## src/rtl/led_pwm_bank.sv

```systemverilog
// led_pwm_bank
//   Multi-channel PWM LED brightness controller with a display scanner.
//   Each channel holds a host-written target duty (tgt). The live duty (cur)
//   either jumps to the target or fades toward it one step at a time. Live
//   duty only changes at PWM period boundaries, so a period is never cut short.
//   A scanner rotates a one-hot select across the channels and presents the
//   selected channel's live duty, for driving a multiplexed display.
//
// Ports
//   clk      system clock, rising edge
//   rst      asynchronous reset, active low
//   wr_en    single-cycle write strobe
//   wr_ch    channel index for the write (out-of-range indices are ignored)
//   wr_duty  new target duty
//   fade_en  1: fade toward the target, 0: jump to the target
//   led      PWM outputs, active high
//   busy     per channel, 1 while live duty differs from the target
//   sel      one-hot scan select, active high
//   value    live duty of the selected channel
module led_pwm_bank #(
    parameter int NUM_CH   = 4,
    parameter int WIDTH    = 8,
    parameter int PRESC    = 4,
    parameter int FADE_PER = 1,
    parameter int SCAN_DIV = 1000
) (
    input  logic                      clk,
    input  logic                      rst,
    input  logic                      wr_en,
    input  logic [$clog2(NUM_CH)-1:0] wr_ch,
    input  logic [WIDTH-1:0]          wr_duty,
    input  logic                      fade_en,
    output logic [NUM_CH-1:0]         led,
    output logic [NUM_CH-1:0]         busy,
    output logic [NUM_CH-1:0]         sel,
    output logic [WIDTH-1:0]          value
);

    localparam int CH_W = $clog2(NUM_CH);
    localparam int PR_W = (PRESC > 1) ? $clog2(PRESC) : 1;
    localparam int FD_W = (FADE_PER > 1) ? $clog2(FADE_PER) : 1;
    localparam int SC_W = $clog2(SCAN_DIV);

    localparam logic [PR_W-1:0]   PRESC_LAST = PR_W'(PRESC - 1);
    localparam logic [FD_W-1:0]   FADE_LAST  = FD_W'(FADE_PER - 1);
    localparam logic [SC_W-1:0]   SCAN_LAST  = SC_W'(SCAN_DIV - 1);
    localparam logic [CH_W-1:0]   IDX_LAST   = CH_W'(NUM_CH - 1);
    localparam logic [WIDTH-1:0]  DUTY_MAX   = '1;

    logic [PR_W-1:0]  presc_reg;
    logic [WIDTH-1:0] pwm_cnt_reg;
    logic [FD_W-1:0]  fade_cnt_reg;
    logic [SC_W-1:0]  scan_cnt_reg;
    logic [CH_W-1:0]  idx_reg;
    logic [NUM_CH-1:0] sel_reg;
    logic [WIDTH-1:0]  value_reg;

    logic tick;
    logic boundary;
    logic fade_step;
    logic scan_wrap;

    // Live duty of every channel, gathered for the scan multiplexer.
    logic [NUM_CH-1:0][WIDTH-1:0] cur_all;

    assign tick      = (presc_reg == PRESC_LAST);
    assign boundary  = tick && (pwm_cnt_reg == DUTY_MAX);
    // Fade steps happen only on the boundary that wraps the shared fade counter.
    assign fade_step = boundary && fade_en && (fade_cnt_reg == FADE_LAST);
    assign scan_wrap = (scan_cnt_reg == SCAN_LAST);

    // Prescaler, PWM counter and shared fade counter.
    always_ff @(posedge clk or negedge rst) begin
        if (!rst) begin
            presc_reg    <= '0;
            pwm_cnt_reg  <= '0;
            fade_cnt_reg <= '0;
        end else begin
            if (tick) begin
                presc_reg   <= '0;
                pwm_cnt_reg <= pwm_cnt_reg + WIDTH'(1);
            end else begin
                presc_reg <= presc_reg + PR_W'(1);
            end
            if (boundary && fade_en) begin
                if (fade_cnt_reg == FADE_LAST) begin
                    fade_cnt_reg <= '0;
                end else begin
                    fade_cnt_reg <= fade_cnt_reg + FD_W'(1);
                end
            end
        end
    end

    // Per-channel target, live duty, PWM output and busy flag.
    generate
        for (genvar gi = 0; gi < NUM_CH; gi++) begin : g_ch
            logic [WIDTH-1:0] tgt_reg;
            logic [WIDTH-1:0] cur_reg;
            logic             led_reg;
            logic             busy_reg;
            logic             wr_hit;

            // An out-of-range wr_ch matches no channel, so the write is dropped.
            assign wr_hit = wr_en && (int'(wr_ch) == gi);

            always_ff @(posedge clk or negedge rst) begin
                if (!rst) begin
                    tgt_reg  <= '0;
                    cur_reg  <= '0;
                    led_reg  <= 1'b0;
                    busy_reg <= 1'b0;
                end else begin
                    if (wr_hit) begin
                        tgt_reg <= wr_duty;
                    end
                    // The boundary reads tgt_reg before a same-edge write lands,
                    // so a write on the boundary cycle waits for the next one.
                    if (boundary) begin
                        if (!fade_en) begin
                            cur_reg <= tgt_reg;
                        end else if (fade_step) begin
                            if (cur_reg < tgt_reg) begin
                                cur_reg <= cur_reg + WIDTH'(1);
                            end else if (cur_reg > tgt_reg) begin
                                cur_reg <= cur_reg - WIDTH'(1);
                            end
                        end
                    end
                    // Full-scale duty is forced on; otherwise the compare would
                    // leave one low tick per period.
                    led_reg  <= (cur_reg == DUTY_MAX) ? 1'b1 : (pwm_cnt_reg < cur_reg);
                    busy_reg <= (cur_reg != tgt_reg);
                end
            end

            assign cur_all[gi] = cur_reg;
            assign led[gi]     = led_reg;
            assign busy[gi]    = busy_reg;
        end
    endgenerate

    // Display scanner: slot counter, channel index and registered outputs.
    always_ff @(posedge clk or negedge rst) begin
        if (!rst) begin
            scan_cnt_reg <= '0;
            idx_reg      <= '0;
            sel_reg      <= NUM_CH'(1);
            value_reg    <= '0;
        end else begin
            if (scan_wrap) begin
                scan_cnt_reg <= '0;
                idx_reg      <= (idx_reg == IDX_LAST) ? '0 : idx_reg + CH_W'(1);
            end else begin
                scan_cnt_reg <= scan_cnt_reg + SC_W'(1);
            end
            sel_reg   <= NUM_CH'(1) << idx_reg;
            // Refreshed every cycle so cur changes show up within a slot.
            value_reg <= cur_all[idx_reg];
        end
    end

    assign sel   = sel_reg;
    assign value = value_reg;

endmodule

```

## config.mk

```make
export PLATFORM = asap7
export DESIGN_NAME = led_pwm_bank
export DESIGN_NICKNAME = d
export VERILOG_FILES = /design/src/rtl/led_pwm_bank.sv
export SDC_FILE = /design/constraint.sdc
export NUM_CORES = 1
export LEC_CHECK = 0
export BUFFER_PORTS_ARGS = -buffer_cell BUFx2_ASAP7_75t_R
export CORE_ASPECT_RATIO = 0.75
export CORE_UTILIZATION = 58
export CORNER = WC
export CTS_CLUSTER_DIAMETER = 20
export DETAILED_ROUTE_END_ITERATION = 8
export PLACE_DENSITY = 0.89
export SLEW_MARGIN = 20
export SYNTH_ARGS = -nofsm -noshare
export SYNTH_HDL_FRONTEND = slang
export SYNTH_SLANG_ARGS = --single-unit
```

## constraint.sdc

```tcl
# times in ps, capacitances in fF
create_clock -name clk -period 880 [get_ports clk]
set_clock_uncertainty 5 [all_clocks]
set_input_delay 88 -clock clk [delete_from_list [all_inputs] [get_ports clk]]
set_output_delay 88 -clock clk [all_outputs]
set_load 0.5 [all_outputs]
```

== Word level (Yosys, flattened, before mapping) ==
Index checks and enable logic that the tools add are counted.
W data, S select, Z words.

* Output and inout bits: 20
* RAM bits: 0
* Memories kept: 0
* Latch bits: 0
* ROM bits: 0
* Input port bits: 14
* Bits in registers: 107
* Word-level logic and storage cells: 109

* Mux-type cells: 26
* Div/mod/pow operators: 0
* $add $sub $neg: 13
* Shift operators: 1
* Bitwise logic cells: 1
* Magnitude comparators: 13
* Reductions and logical operators: 12
* Equality and inequality tests: 20
* Multiply operators: 0

{| class="wikitable"
|+ Operators by type and width
! kind !! number
|-
| $mux W8 || 17
|-
| $lt A8 B8 Y1 || 8
|-
| $add A8 B1 Y8 const B || 5
|-
| $eq A8 B8 Y1 const B || 5
|-
| $gt A8 B8 Y1 || 4
|-
| $ne A8 B8 Y1 || 4
|-
| $sub A8 B1 Y8 const B || 4
|-
| $bmux W8 S2 || 1
|-
| $ne A3 B1 Y1 const B || 4
|-
| $reduce_and A3 Y1 || 4
|-
| $add A10 B1 Y10 const B || 1
|-
| $eq A10 B10 Y1 const B || 1
|-
| $mux W10 || 1
|-
| $eq A2 B2 Y1 const B || 4
|-
| $logic_and A1 B1 Y1 || 7
|-
| $mux W1 || 5
|-
| $add A2 B1 Y2 const B || 2
|-
| $mux W2 || 2
|-
| $shl A1 B2 Y4 const A || 1
|-
| $lt A2 B3 Y1 const B || 1
|-
| $eq A2 B1 Y1 const B || 1
|-
| $logic_not A2 Y1 || 1
|-
| $ne A2 B1 Y1 const B || 1
|-
| $add A1 B1 Y1 const B || 1
|-
| $not A1 Y1 || 1
|}

== Depth between registers and ports, before layout ==
Gate-level depths: netlist (run 1).

* Depth after elaboration: 6
* Gate-level depth with buffers: 14
* Mapped depth without buffers: 13

== Worst setup path before layout (run 1) ==
OpenSTA, ideal clock, no wires.

* Kind: reg2reg
* From: register g_ch[2].cur_reg[6]
* To: register g_ch[2].cur_reg[4]
* Library setup time: 34.8 ps
* Buffers on the path: 1
* Period minus slack after synthesis: 667.9 ps
* Cell stages (with the launch flop): 15
* Data required time: 840.2 ps
* Data arrival time: 628.0 ps
* Slack: 212.1 ps
* Cells stage by stage: DFFASRHQNx1 -> BUFx3 -> XNOR2x2 -> OA211x2 -> OA211x2 -> OAI21x1 -> NAND2x2 -> INVx1 -> FAx1 -> INVx1 -> AND3x1 -> AO32x1 -> XNOR2x2 -> AOI21x1 -> AO21x1

* Longest elaborated chain between the ends: 4
* Elaborated cells between the ends (all ways): 7
* Those cells by class: 2 x order compare; 1 x eq/ne; 3 x mux; 1 x reduce/logical

{| class="wikitable"
|+ Ends and longest elaborated chain
! what !! RTL line !! text
|-
| from (decl) || 99 || <nowiki>logic [WIDTH-1:0] cur_reg;</nowiki>
|-
| from (signal assigned) || 121 || <nowiki>cur_reg <= tgt_reg;</nowiki>
|-
| from (signal assigned) || 124 || <nowiki>cur_reg <= cur_reg + WIDTH'(1);</nowiki>
|-
| from (signal assigned) || 126 || <nowiki>cur_reg <= cur_reg - WIDTH'(1);</nowiki>
|-
| $lt A8 B8 Y1 || 123 || <nowiki>if (cur_reg < tgt_reg) begin</nowiki>
|-
| $mux W8 || 123 ||
|-
| $mux W8 || 122 || <nowiki>end else if (fade_step) begin</nowiki>
|-
| $mux W8 || 120 || <nowiki>if (!fade_en) begin</nowiki>
|}

Parallel ways exist; a longest one is shown, timed or not. The select of a mux whose other input is x is not followed.
A chain may end at the register's enable or synchronous reset.

== Final worst setup path (run 1) ==
Same ends and word-level chain as after synthesis.

==> impl_results.md, run 1 <==
- Run status: complete, no violations
- Actual slew at the worst max-slew pin: 246 ps
- Core area: 176 µm²
- Fin. max-slew vios: 0
- Number of global-route vias before repair: 6478
- Non-filler cells, final: 950
- Synth Area per Inst: 0.137 µm²
- Hpwl dp: 1.54 mm
- Critical Path Source Type: flip-flop
- 1st-iter DRT viols: 164
- Row count: 42
- Hold Slack: 6.49 ps
- 1st-pass router iterations: 4
- Clock slew at reported path FFs: 46 ps
- Worst hold path type: input pin to asynchronous set/reset pin
- CTS tree: built
- DRC errors left: 0
- Antenna cells: 0
- Hold Vio Cnt, Final: 0
- GP Congestion: 0.597
- Count of hold-fix buffers inserted at cts: 0
- Setup crit end kind: flip-flop
- CTS sink cnt: 106
- Post-CTS resize count: 0
- Setup violators final: 0
- Cell Area, Placed: 110 µm²
- Via count: 7545
- Die Width: 17.5 µm
- First-pass GRT wire length: 3.34 mm
- Layout cell share with drive strength beyond 1: 24.4%
- CP arrival: 811 ps
- Area grow syn2layout: 6.51%
- Design Area, Final: 112 µm²
- Largest net degree at the start of global routing: 62
- Mapped Cells: 766
- I/O Buffers: 33
- Number of synthesized register bits: 106
- Gr usage total: 10.9%
- Clock latency on the worst-skew pair: 101 ps
- Setup Fix Bufs, Post-CTS: 0
- Post-Route Setup TNS: 0 ps
- Die area: 239 µm²
- Pwr per Cell Area: 2110 mW/mm²
- Period utilisation layout: 84.3%
- Height of the chip: 13.6 µm
- Placed insts: 936
- Kind of critical path: flip-flop to flip-flop
- Final core occ: 63.5%
- Via density: 7.94
- Layout fillers: 876
- Max Cap Violations: 0
- Sequential area share after synthesis: 38.3%
- Number of CTS-inserted buffers: 9
- Initial core utilization: 59.7%
- Antenna viol nets, final: 0
- RSZ-0062 raised after global routing: false
- Post-synth cell types: 39
- NumNets Final: 881
- Clock buffer depth: 2
- Ports: 34
- Max Clk Rate: 1350 MHz
- Synthesis Warnings: 1
- WP data required: 949 ps
- VDD IR-drop max: 1230 µV
- Worst slew margin: 23.2%
- H-tree depth: 3
- WL/cell: 2.19 µm
- Clock period minus worst slack: 742 ps
- Total congestion overflow: 0
- Post-Syn Area: 105 µm²
- Crit path max fanout: 7
- Final WL: 2.08 mm
- Static Leak: 1070 nW
- CTS root buffer: BUFx4
## per-layer routing
| metal | routed length [µm] | GRT usage (%) | part of all wire [%] |
|---|---|---|---|
| M6 | 0 | 0 | 0 |
| M7 | 0 | 0 | 0 |
| M5 | 19 | 1.36 | 0.91 |
| M4 | 353 | 4.44 | 17 |
| M3 | 946 | 20.0 | 46 |
| M2 | 758 | 27.9 | 36 |
## cell usage after synthesis (all sizes together)
library cell	count	share of area (%)
AOI21	21	2.3
OA33	1	0.14
XOR2	8	1.2
OR3	20	1.7
AO22	25	3.1
OAI21	21	2.3
DFFASRHQN	106	38
OA21	15	1.5
AND2	21	1.8
AO21	80	6.7
FA	4	0.78
INV	85	3.6
NOR2	48	4.0
AND4	8	0.78
OR5	9	1.0
OR2	15	1.3
AO221	2	0.28
AOI221	1	0.19
OR4	14	1.4
AND3	27	2.3
AO32	2	0.22
OA22	1	0.14
NAND2	46	3.9
AOI211	2	0.33
AND5	9	1.0
MAJ	25	3.1
XNOR2	35	5.4
AOI22	9	1.3
BUF	62	4.6
OAI22	13	1.8
NOR3	1	0.15
OA221	3	0.67
TIEHI	1	0.042
OA211	26	2.9
## critical path, stage by stage (launching register included)
cell and delay (ps):
DFFASRHQNx1 139, XNOR2x2 73, OA211x2 63, OA211x2 60, OAI21x1 21, NAND2x2 27
INVx1 48, FAx1 54, INVx1 40, AND3x1 41, AO32x1 40, XNOR2x2 56
AOI21x1 18, AO21x1 31
## power breakdown
group	leakage, nW	internal, mW	total (mW)	switching [mW]
Clock	21.8	0.0175	0.0543	0.0369
Combinational	785	0.0353	0.0707	0.0347
Sequential	260	0.0950	0.110	0.0152
Total	1070	0.148	0.236	0.0867
## through the flow
step	setup WS, ps	total power, mW
after global routing	121	0.243
after CTS	146	0.234
final	138	0.236
after global placement	165	0.181
after floorplan	212	0.172
after detailed placement	152	0.183
## cell usage in the layout, fill, tap and decap left out, types with 3 or more instances in the layout
| cell type | count |
|---|---|
| AND2x2 | 21 |
| AND3x1 | 27 |
| AND4x1 | 8 |
| AND5x1 | 9 |
| AO21x1 | 80 |
| AO22x1 | 25 |
| AOI21x1 | 21 |
| AOI22x1 | 9 |
| BUFx2 | 41 |
| BUFx4 | 10 |
| DFFASRHQNx1 | 106 |
| FAx1 | 4 |
| INVx1 | 82 |
| INVx2 | 3 |
| MAJx2 | 25 |
| NAND2x1 | 45 |
| NOR2x1 | 48 |
| OA211x2 | 26 |
| OA21x2 | 15 |
| OA221x2 | 3 |
| OAI21x1 | 21 |
| OAI22x1 | 13 |
| OR2x2 | 15 |
| OR3x1 | 20 |
| OR4x1 | 14 |
| OR5x1 | 9 |
| TIEHIx1 | 106 |
| XNOR2x2 | 35 |
| XOR2x2 | 8 |
## final cells by class
| class | instances | area (µm²) | share of cell area (%) |
|---|---|---|---|
| multi-input cells | 512 | 56.1 | 50.2 |
| repair buffers | 43 | 3.22 | 2.89 |
| clock inverters | 4 | 0.365 | 0.326 |
| well taps | 84 | 2.45 | 2.19 |
| flip-flops and latches | 106 | 40.2 | 36.0 |
| inverters | 85 | 3.76 | 3.37 |
| clock buffers | 10 | 0.991 | 0.888 |
| tie cells | 106 | 4.64 | 4.15 |
## cells by family (layout without fill, tap and decap cells)
group           count (synthesis)  in the layout  synth area share (%)
simple gates                  218            218                  19.1
xor+xnor                       43             43                  6.58
flops                         106            106                  38.3
fa+ha+maj                      29             29                  3.91
compound gates                222            222                  23.9
buf+inv                       147            142                  8.16
other cells                     1            106                0.0417
## worst paths after layout
path / start / to / slack (ps) / cells past startpoint
worst max-delay path: g_ch[2].cur_reg[6] / g_ch[2].cur_reg[4] / 138 / 13
worst min-delay path: rst / g_ch[0].cur_reg[4] / 6 / 1
worst max register to register: g_ch[2].cur_reg[6] / g_ch[2].cur_reg[4] / 138 / 13
worst min register to register: scan_cnt_reg[0] / scan_cnt_reg[0] / 86 / 0
max in group asynchronous: rst / g_ch[3].tgt_reg[2] / 672 / 2
min in group clk: wr_duty[6] / g_ch[0].tgt_reg[6] / 14 / 2
(Power assumes the default switching activity.)
==> inputs of run 2 (changes only) <==
CORE_UTILIZATION = 56   (was 58)
clock period = 627 ps   (was 880 ps; I/O delays follow)
==> run 2 against run 1 <==
  * Power increased by 51%
  * Sequential cell count unchanged
  * Hold slack improved by 10 ps
  * Setup slack got worse by 130 ps
  * Core utilization increased by 0.76 points
  * Combinational power increased by 67%
  * Clock power increased by 66%
  * Register-to-register slack got worse by 130 ps
  * Cell count increased by 7.9%
  * Clock-buffer cell count increased by 2
  * Maximum frequency increased by 20%
  * Routed wire length increased by 8.6%
  * Largest power group unchanged
==> impl_results.md, run 2 (same netlist as run 1, synthesis figures left out) <==
- Hold Slack: 16.7 ps (was 6.49 ps)
- Setup crit end kind: flip-flop (unchanged)
- Layout fillers: 887 (was 876)
- Largest net degree at the start of global routing: 60 (was 62)
- Row count: 43 (was 42)
- Via count: 7894 (was 7545)
- Actual slew at the worst max-slew pin: 242 ps (was 246 ps)
- Clock period minus worst slack: 617 ps (was 742 ps)
- Most common cell after layout, fill and taps aside: BUFx2
- Clock buffer depth: 2 (unchanged)
- Final WL: 2.26 mm (was 2.08 mm)
- Ports: 34 (unchanged)
- Buffers and inverters on the worst path: 2 (unchanged)
- Die Width: 17.8 µm (was 17.5 µm)
- Number of CTS-inserted buffers: 9 (unchanged)
- I/O Buffers: 33 (unchanged)
- Setup violators final: 0 (unchanged)
- Crit path max fanout: 3 (was 7)
- Pwr per Cell Area: 3020 mW/mm² (was 2110 mW/mm²)
- 1st-iter DRT viols: 226 (was 164)
- Clock latency on the worst-skew pair: 100 ps (was 101 ps)
- DRC errors left: 0 (unchanged)
- 1st-pass router iterations: 4 (unchanged)
- Design Area, Final: 118 µm² (was 112 µm²)
- Fin. max-slew vios: 0 (unchanged)
- Area grow syn2layout: 12.3% (was 6.51%)
- Height of the chip: 13.8 µm (was 13.6 µm)
- Antenna viol nets, final: 0 (unchanged)
- CP arrival: 686 ps (was 811 ps)
- WP data required: 696 ps (was 949 ps)
- Cell Chain, Critical Path: XNOR2x2, OA211x2, OA211x2, OAI21x1, NAND2x2, INVx3, FAx1, INVx1, AND3x1, AO32x1, XNOR2x2, AOI21x1, AO21x1 (was XNOR2x2, OA211x2, OA211x2, OAI21x1, NAND2x2, INVx1, FAx1, INVx1, AND3x1, AO32x1, XNOR2x2, AOI21x1, AO21x1)
- Initial core utilization: 57.3% (was 59.7%)
- Layout cell share with drive strength beyond 1: 31.0% (was 24.4%)
- GP Congestion: 0.637 (was 0.597)
- Crit-path slowest cell: DFFASRHQNx1 (unchanged)
- Gr usage total: 11.1% (was 10.9%)
- Static Leak: 1170 nW (was 1070 nW)
- Hold Vio Cnt, Final: 0 (unchanged)
- Run status: complete, no violations (unchanged)
- H-tree depth: 3 (unchanged)
- VDD IR-drop max: 1700 µV (was 1230 µV)
- CTS tree: built (unchanged)
- First-pass GRT wire length: 3.54 mm (was 3.34 mm)
- Antenna cells: 0 (unchanged)
- Clock slew at reported path FFs: 47 ps (was 46 ps)
- Die area: 246 µm² (was 239 µm²)
- Most frequent cells in the layout: BUFx2, DFFASRHQNx1, TIEHIx1 (was DFFASRHQNx1, TIEHIx1, INVx1)
- Max Clk Rate: 1620 MHz (was 1350 MHz)
- Number of global-route vias before repair: 6754 (was 6478)
- Period utilisation layout: 98.4% (was 84.3%)
- Max Cap Violations: 0 (unchanged)
- Total congestion overflow: 0 (unchanged)
- Hpwl dp: 1.69 mm (was 1.54 mm)
- Kind of critical path: flip-flop to flip-flop (unchanged)
- Worst hold path type: input pin to flip-flop (was input pin to asynchronous set/reset pin)
- Core area: 183 µm² (was 176 µm²)
- Post-Route Setup TNS: 0 ps (unchanged)
- Cell Area, Placed: 115 µm² (was 110 µm²)
- CTS sink cnt: 106 (unchanged)
- Worst slew margin: 24.4% (was 23.2%)
- Critical Path Source Type: flip-flop (unchanged)
- WL/cell: 2.20 µm (was 2.19 µm)
- Largest stage delay, worst path: 99 ps (was 139 ps)
- NumNets Final: 952 (was 881)
- RSZ-0062 raised after global routing: true (was false)
- CTS root buffer: BUFx4 (unchanged)
- CP top delay family: compound AO/OA/AOI/OAI gates (unchanged)
- Via density: 7.70 (was 7.94)
run 2: cell count changes in the layout (fill, tap and decap cells not counted), moves of 2 or more:
cell and delta:
BUFx2 +67, BUFx8 +3, INVx1 -3, BUFx3 +2, BUFx6f +2, INVx4 +2
run 2: cell type report:
type,instances,area (µm²),share of cell area (%)
inverters,85,3.85,3.27
repair buffers,114,8.53,7.25
clock buffers,12,1.44,1.23
clock inverters,4,0.408,0.347
well taps,86,2.51,2.13
tie cells,106,4.64,3.94
multi-input cells,512,56.2,47.7
flip-flops and latches,106,40.2,34.1
run 2: path summary, 6_finish.rpt:
path	start	to	slack [ps]	depth (start not counted)
max	g_ch[2].tgt_reg[7]	g_ch[2].cur_reg[4]	10	13
min	wr_duty[5]	g_ch[1].tgt_reg[5]	17	3
max reg2reg	g_ch[2].tgt_reg[7]	g_ch[2].cur_reg[4]	10	13
min reg2reg	scan_cnt_reg[0]	scan_cnt_reg[0]	87	0
max in group asynchronous	rst	g_ch[2].cur_reg[5]	421	4
min in group asynchronous	rst	scan_cnt_reg[1]	22	3
run 2: through the flow:
| step | cells | total power, mW | setup WS [ps] | utilization [%] |
|---|---|---|---|---|
| final | 1025 | 0.356 | 10.1 | 64.3 |
| after global routing | 1025 | 0.367 | -5.08 | 64.3 |
| after CTS | 1019 | 0.352 | 2.01 | 64.0 |
| after detailed placement | 994 | 0.264 | 10.6 | 62.6 |
| after global placement | 994 | 0.263 | 22.2 | 62.6 |
| after floorplan | 871 | 0.242 | -13.6 | - |
run 2: power by group:
part	internal (mW)	leakage (nW)	switching (mW)
Sequential	0.133	260	0.0140
Clock	0.0363	31.8	0.0540
Combinational	0.0574	876	0.0595
run 2: worst register-to-register path, stage by stage, from the launching register on:
cell and delay [ps]:
DFFASRHQNx1 99, XNOR2x2 59, OA211x2 60, OA211x2 62
OAI21x1 21, NAND2x2 23, INVx3 17, FAx1 33
INVx1 35, AND3x1 40, AO32x1 38, XNOR2x2 55
AOI21x1 17, AO21x1 28
run 2: per-layer routing:
layer	up-vias	routed length, µm	global-route usage [%]
M6	0	2	0
M7	-	0	0
M4	47	389	2.96
M2	4242	805	29.9
M5	2	33	1.83
M3	739	1030	20.0
M1	2864	-	-
run 2: repair_timing:
item / in CTS / in global routing
gates resized for setup: 0 / 6
setup endpoints to repair: 0 / 11
setup buffers: 0 / 5
hold buffers: 9 / 1
hold endpoints to repair: 78 / 2
==> inputs of run 3 (changes only) <==
MAX_ROUTING_LAYER = M5   (was unset)
==> run 3 against run 2 <==
  * The run now ends with negative hold slack unresolved
  * Combinational power is essentially flat
  * Cell count rose by 0.20%
  * Non-clock buffer count is 2 higher
  * Sequential power about the same
  * Register-to-register slack worse by 5 ps
  * Largest power group unchanged
  * Critical path type unchanged
  * Power fell by 0.52%
  * Maximum frequency down 0.80%
  * Design area is 0.27% higher
==> impl_results.md, run 3 (same netlist as run 1, synthesis figures left out) <==
- Run status: finished with violations (was complete, no violations)
- Violated checks: negative hold slack
- M2 wire length: 809 µm (was 805 µm)
- Die Width: 17.8 µm (unchanged)
- WL/cell: 2.19 µm (was 2.20 µm)
- Via density: 7.72 (was 7.70)
- Reg2Reg Depth: 13 (unchanged)
- Most common cell after layout, fill and taps aside: BUFx2 (unchanged)
- Non-filler cells, final: 1027 (was 1025)
- CP top delay family: compound AO/OA/AOI/OAI gates (unchanged)
- Setup crit end kind: flip-flop (unchanged)
- Worst slew margin: 24.5% (was 24.4%)
- Pwr per Cell Area: 3000 mW/mm² (was 3020 mW/mm²)
- Largest stage delay, worst path: 99 ps (about the same)
- Layout fillers: 935 (was 887)
- Clock slew at reported path FFs: 46 ps (was 47 ps)
- Crit-path slowest cell: DFFASRHQNx1 (unchanged)
- Setup WS pre-CTS: 11.7 ps (was 10.6 ps)
- R2R Path Start: g_ch[2].tgt_reg[7] (unchanged)
- Reg area: 40.2 µm² (unchanged)
- Hold Slack: -3.13 ps (was 16.7 ps)
- Antenna cells: 0 (unchanged)
- CTS root buffer: BUFx4 (unchanged)
- Initial core utilization: 57.3% (unchanged)
- Layout cell share with drive strength beyond 1: 31.0% (about the same)
- Post-Route Setup TNS: 0 ps (unchanged)
- Antenna viol nets, final: 0 (unchanged)
- Fin. max-slew vios: 0 (unchanged)
- Clock buffer depth: 2 (unchanged)
- Buffers and inverters on the worst path: 2 (unchanged)
- Height of the chip: 13.8 µm (unchanged)
- Ports: 34 (unchanged)
- Max Clk Rate: 1610 MHz (was 1620 MHz)
- FF-to-FF setup slack: 5 ps (was 10 ps)
- Gr usage total: 14.5% (was 11.1%)
- I/O Buffers: 33 (unchanged)
- Kind of critical path: flip-flop to flip-flop (unchanged)
- Worst hold path type: input pin to asynchronous set/reset pin (was input pin to flip-flop)
- Final WL: 2.25 mm (was 2.26 mm)
- Actual slew at the worst max-slew pin: 241 ps (was 242 ps)
- WP data required: 696 ps (about the same)
- Hpwl dp: 1.70 mm (was 1.69 mm)
- Number of global-route vias before repair: 6979 (was 6754)
- Hold Vio Cnt, Final: 3 (was 0)
- Total congestion overflow: 0 (unchanged)
- PnR worst setup slack: 5.16 ps (was 10.1 ps)
- Multi-input gate area: 56.1 µm² (was 56.2 µm²)
- Area grow syn2layout: 12.6% (was 12.3%)
- Max Cap Violations: 0 (unchanged)
- M3 wire length: 1.05 mm (was 1.03 mm)
- Crit path max fanout: 3 (unchanged)
- GP Congestion: 0.718 (was 0.637)
- Most frequent cells in the layout: BUFx2, DFFASRHQNx1, TIEHIx1 (unchanged)
- Die area: 246 µm² (unchanged)
- CTS sink cnt: 106 (unchanged)
- Clock period minus worst slack: 622 ps (was 617 ps)
- Number of CTS-inserted buffers: 9 (unchanged)
- Largest net degree at the start of global routing: 60 (unchanged)
- RSZ-0062 raised after global routing: true (unchanged)
- Cell Chain, Critical Path: XNOR2x2, OA211x2, OA211x2, OAI21x1, NAND2x2, INVx3, FAx1, INVx1, AND3x1, AO32x1, XNOR2x2, AOI21x1, AO21x1 (unchanged)
- First-pass GRT wire length: 3.58 mm (was 3.54 mm)
- Period utilisation layout: 99.2% (was 98.4%)
- Via count: 7924 (was 7894)
- Setup violators final: 0 (unchanged)
- NumNets Final: 954 (was 952)
- DRC errors left: 0 (unchanged)
- VDD IR-drop max: 1850 µV (was 1700 µV)
- 1st-iter DRT viols: 189 (was 226)
- Static Leak: 1170 nW (about the same)
- Core area: 183 µm² (unchanged)
- Row count: 43 (unchanged)
- H-tree depth: 3 (unchanged)
- Routed length on M4: 365 µm (was 389 µm)
- 1st-pass router iterations: 4 (unchanged)
- Final core occ: 64.5% (was 64.3%)
- CTS tree: built (unchanged)
- Clock latency on the worst-skew pair: 101 ps (was 100 ps)
- FF-to-FF End: g_ch[2].cur_reg[4] (unchanged)
- Placed insts: 994 (unchanged)
- Critical Path Source Type: flip-flop (unchanged)
- CP arrival: 691 ps (was 686 ps)
==> run 3: how the worst max path moves through the flow <==
| stage | start | end | slack, ps | cells after the start |
|---|---|---|---|---|
| after floorplan | g_ch[2].cur_reg[6] | g_ch[2].cur_reg[4] | -14 | 14 |
| after global placement | g_ch[2].cur_reg[6] | g_ch[2].cur_reg[4] | 22 | 13 |
| after detailed placement | g_ch[2].cur_reg[6] | g_ch[2].cur_reg[4] | 12 | 13 |
| after CTS | g_ch[2].cur_reg[6] | g_ch[2].cur_reg[4] | 5 | 13 |
| after global routing | g_ch[2].tgt_reg[7] | g_ch[2].cur_reg[4] | -15 | 13 |
| final | g_ch[2].tgt_reg[7] | g_ch[2].cur_reg[4] | 5 | 13 |
==> run 3: per-stage QoR <==
stage / total power [mW] / instance area (µm²)
after floorplan: 0.242 / 110
final: 0.354 / 118
after CTS: 0.350 / 117
after global routing: 0.364 / 118
after detailed placement: 0.264 / 115
after global placement: 0.263 / 115
==> run 3: cell type report <==
class                      count  share of cell area [%]
tie                          106                    3.93
clock inverter                 4                   0.506
tap                           86                    2.12
timing repair buffer         116                    7.42
clock buffer                  12                    1.16
multi-input combinational    512                    47.6
inverter                      85                    3.25
sequential                   106                    34.0
==> run 3: repair_timing <==
item | CTS | global route
endpoints found under the hold margin | 78 | 0
endpoints found under the setup margin | 0 | 7
gates resized for setup | 0 | 4
setup buffers | 0 | 6
hold buffers | 9 | 0
==> run 3: per-layer routing <==
metal | share of wire (%) | track usage, %
M2 | 36 | 29.3
M3 | 46 | 20.6
M4 | 16 | 3.27
M5 | 1.4 | 1.66
M6 | 0 | -
M7 | 0 | -
==> run 3: worst register-to-register path: stages (launching register included) <==
cell	delay, ps
DFFASRHQNx1	99
XNOR2x2	59
OA211x2	61
OA211x2	59
OAI21x1	22
NAND2x2	22
INVx3	16
FAx1	37
INVx1	38
AND3x1	40
AO32x1	38
XNOR2x2	55
AOI21x1	17
AO21x1	28
==> run 3: where the power goes <==
| part | switching, mW | total [mW] | internal [mW] |
|---|---|---|---|
| Combinational | 0.0598 | 0.118 | 0.0577 |
| Clock | 0.0538 | 0.0880 | 0.0342 |
| Sequential | 0.0139 | 0.147 | 0.133 |
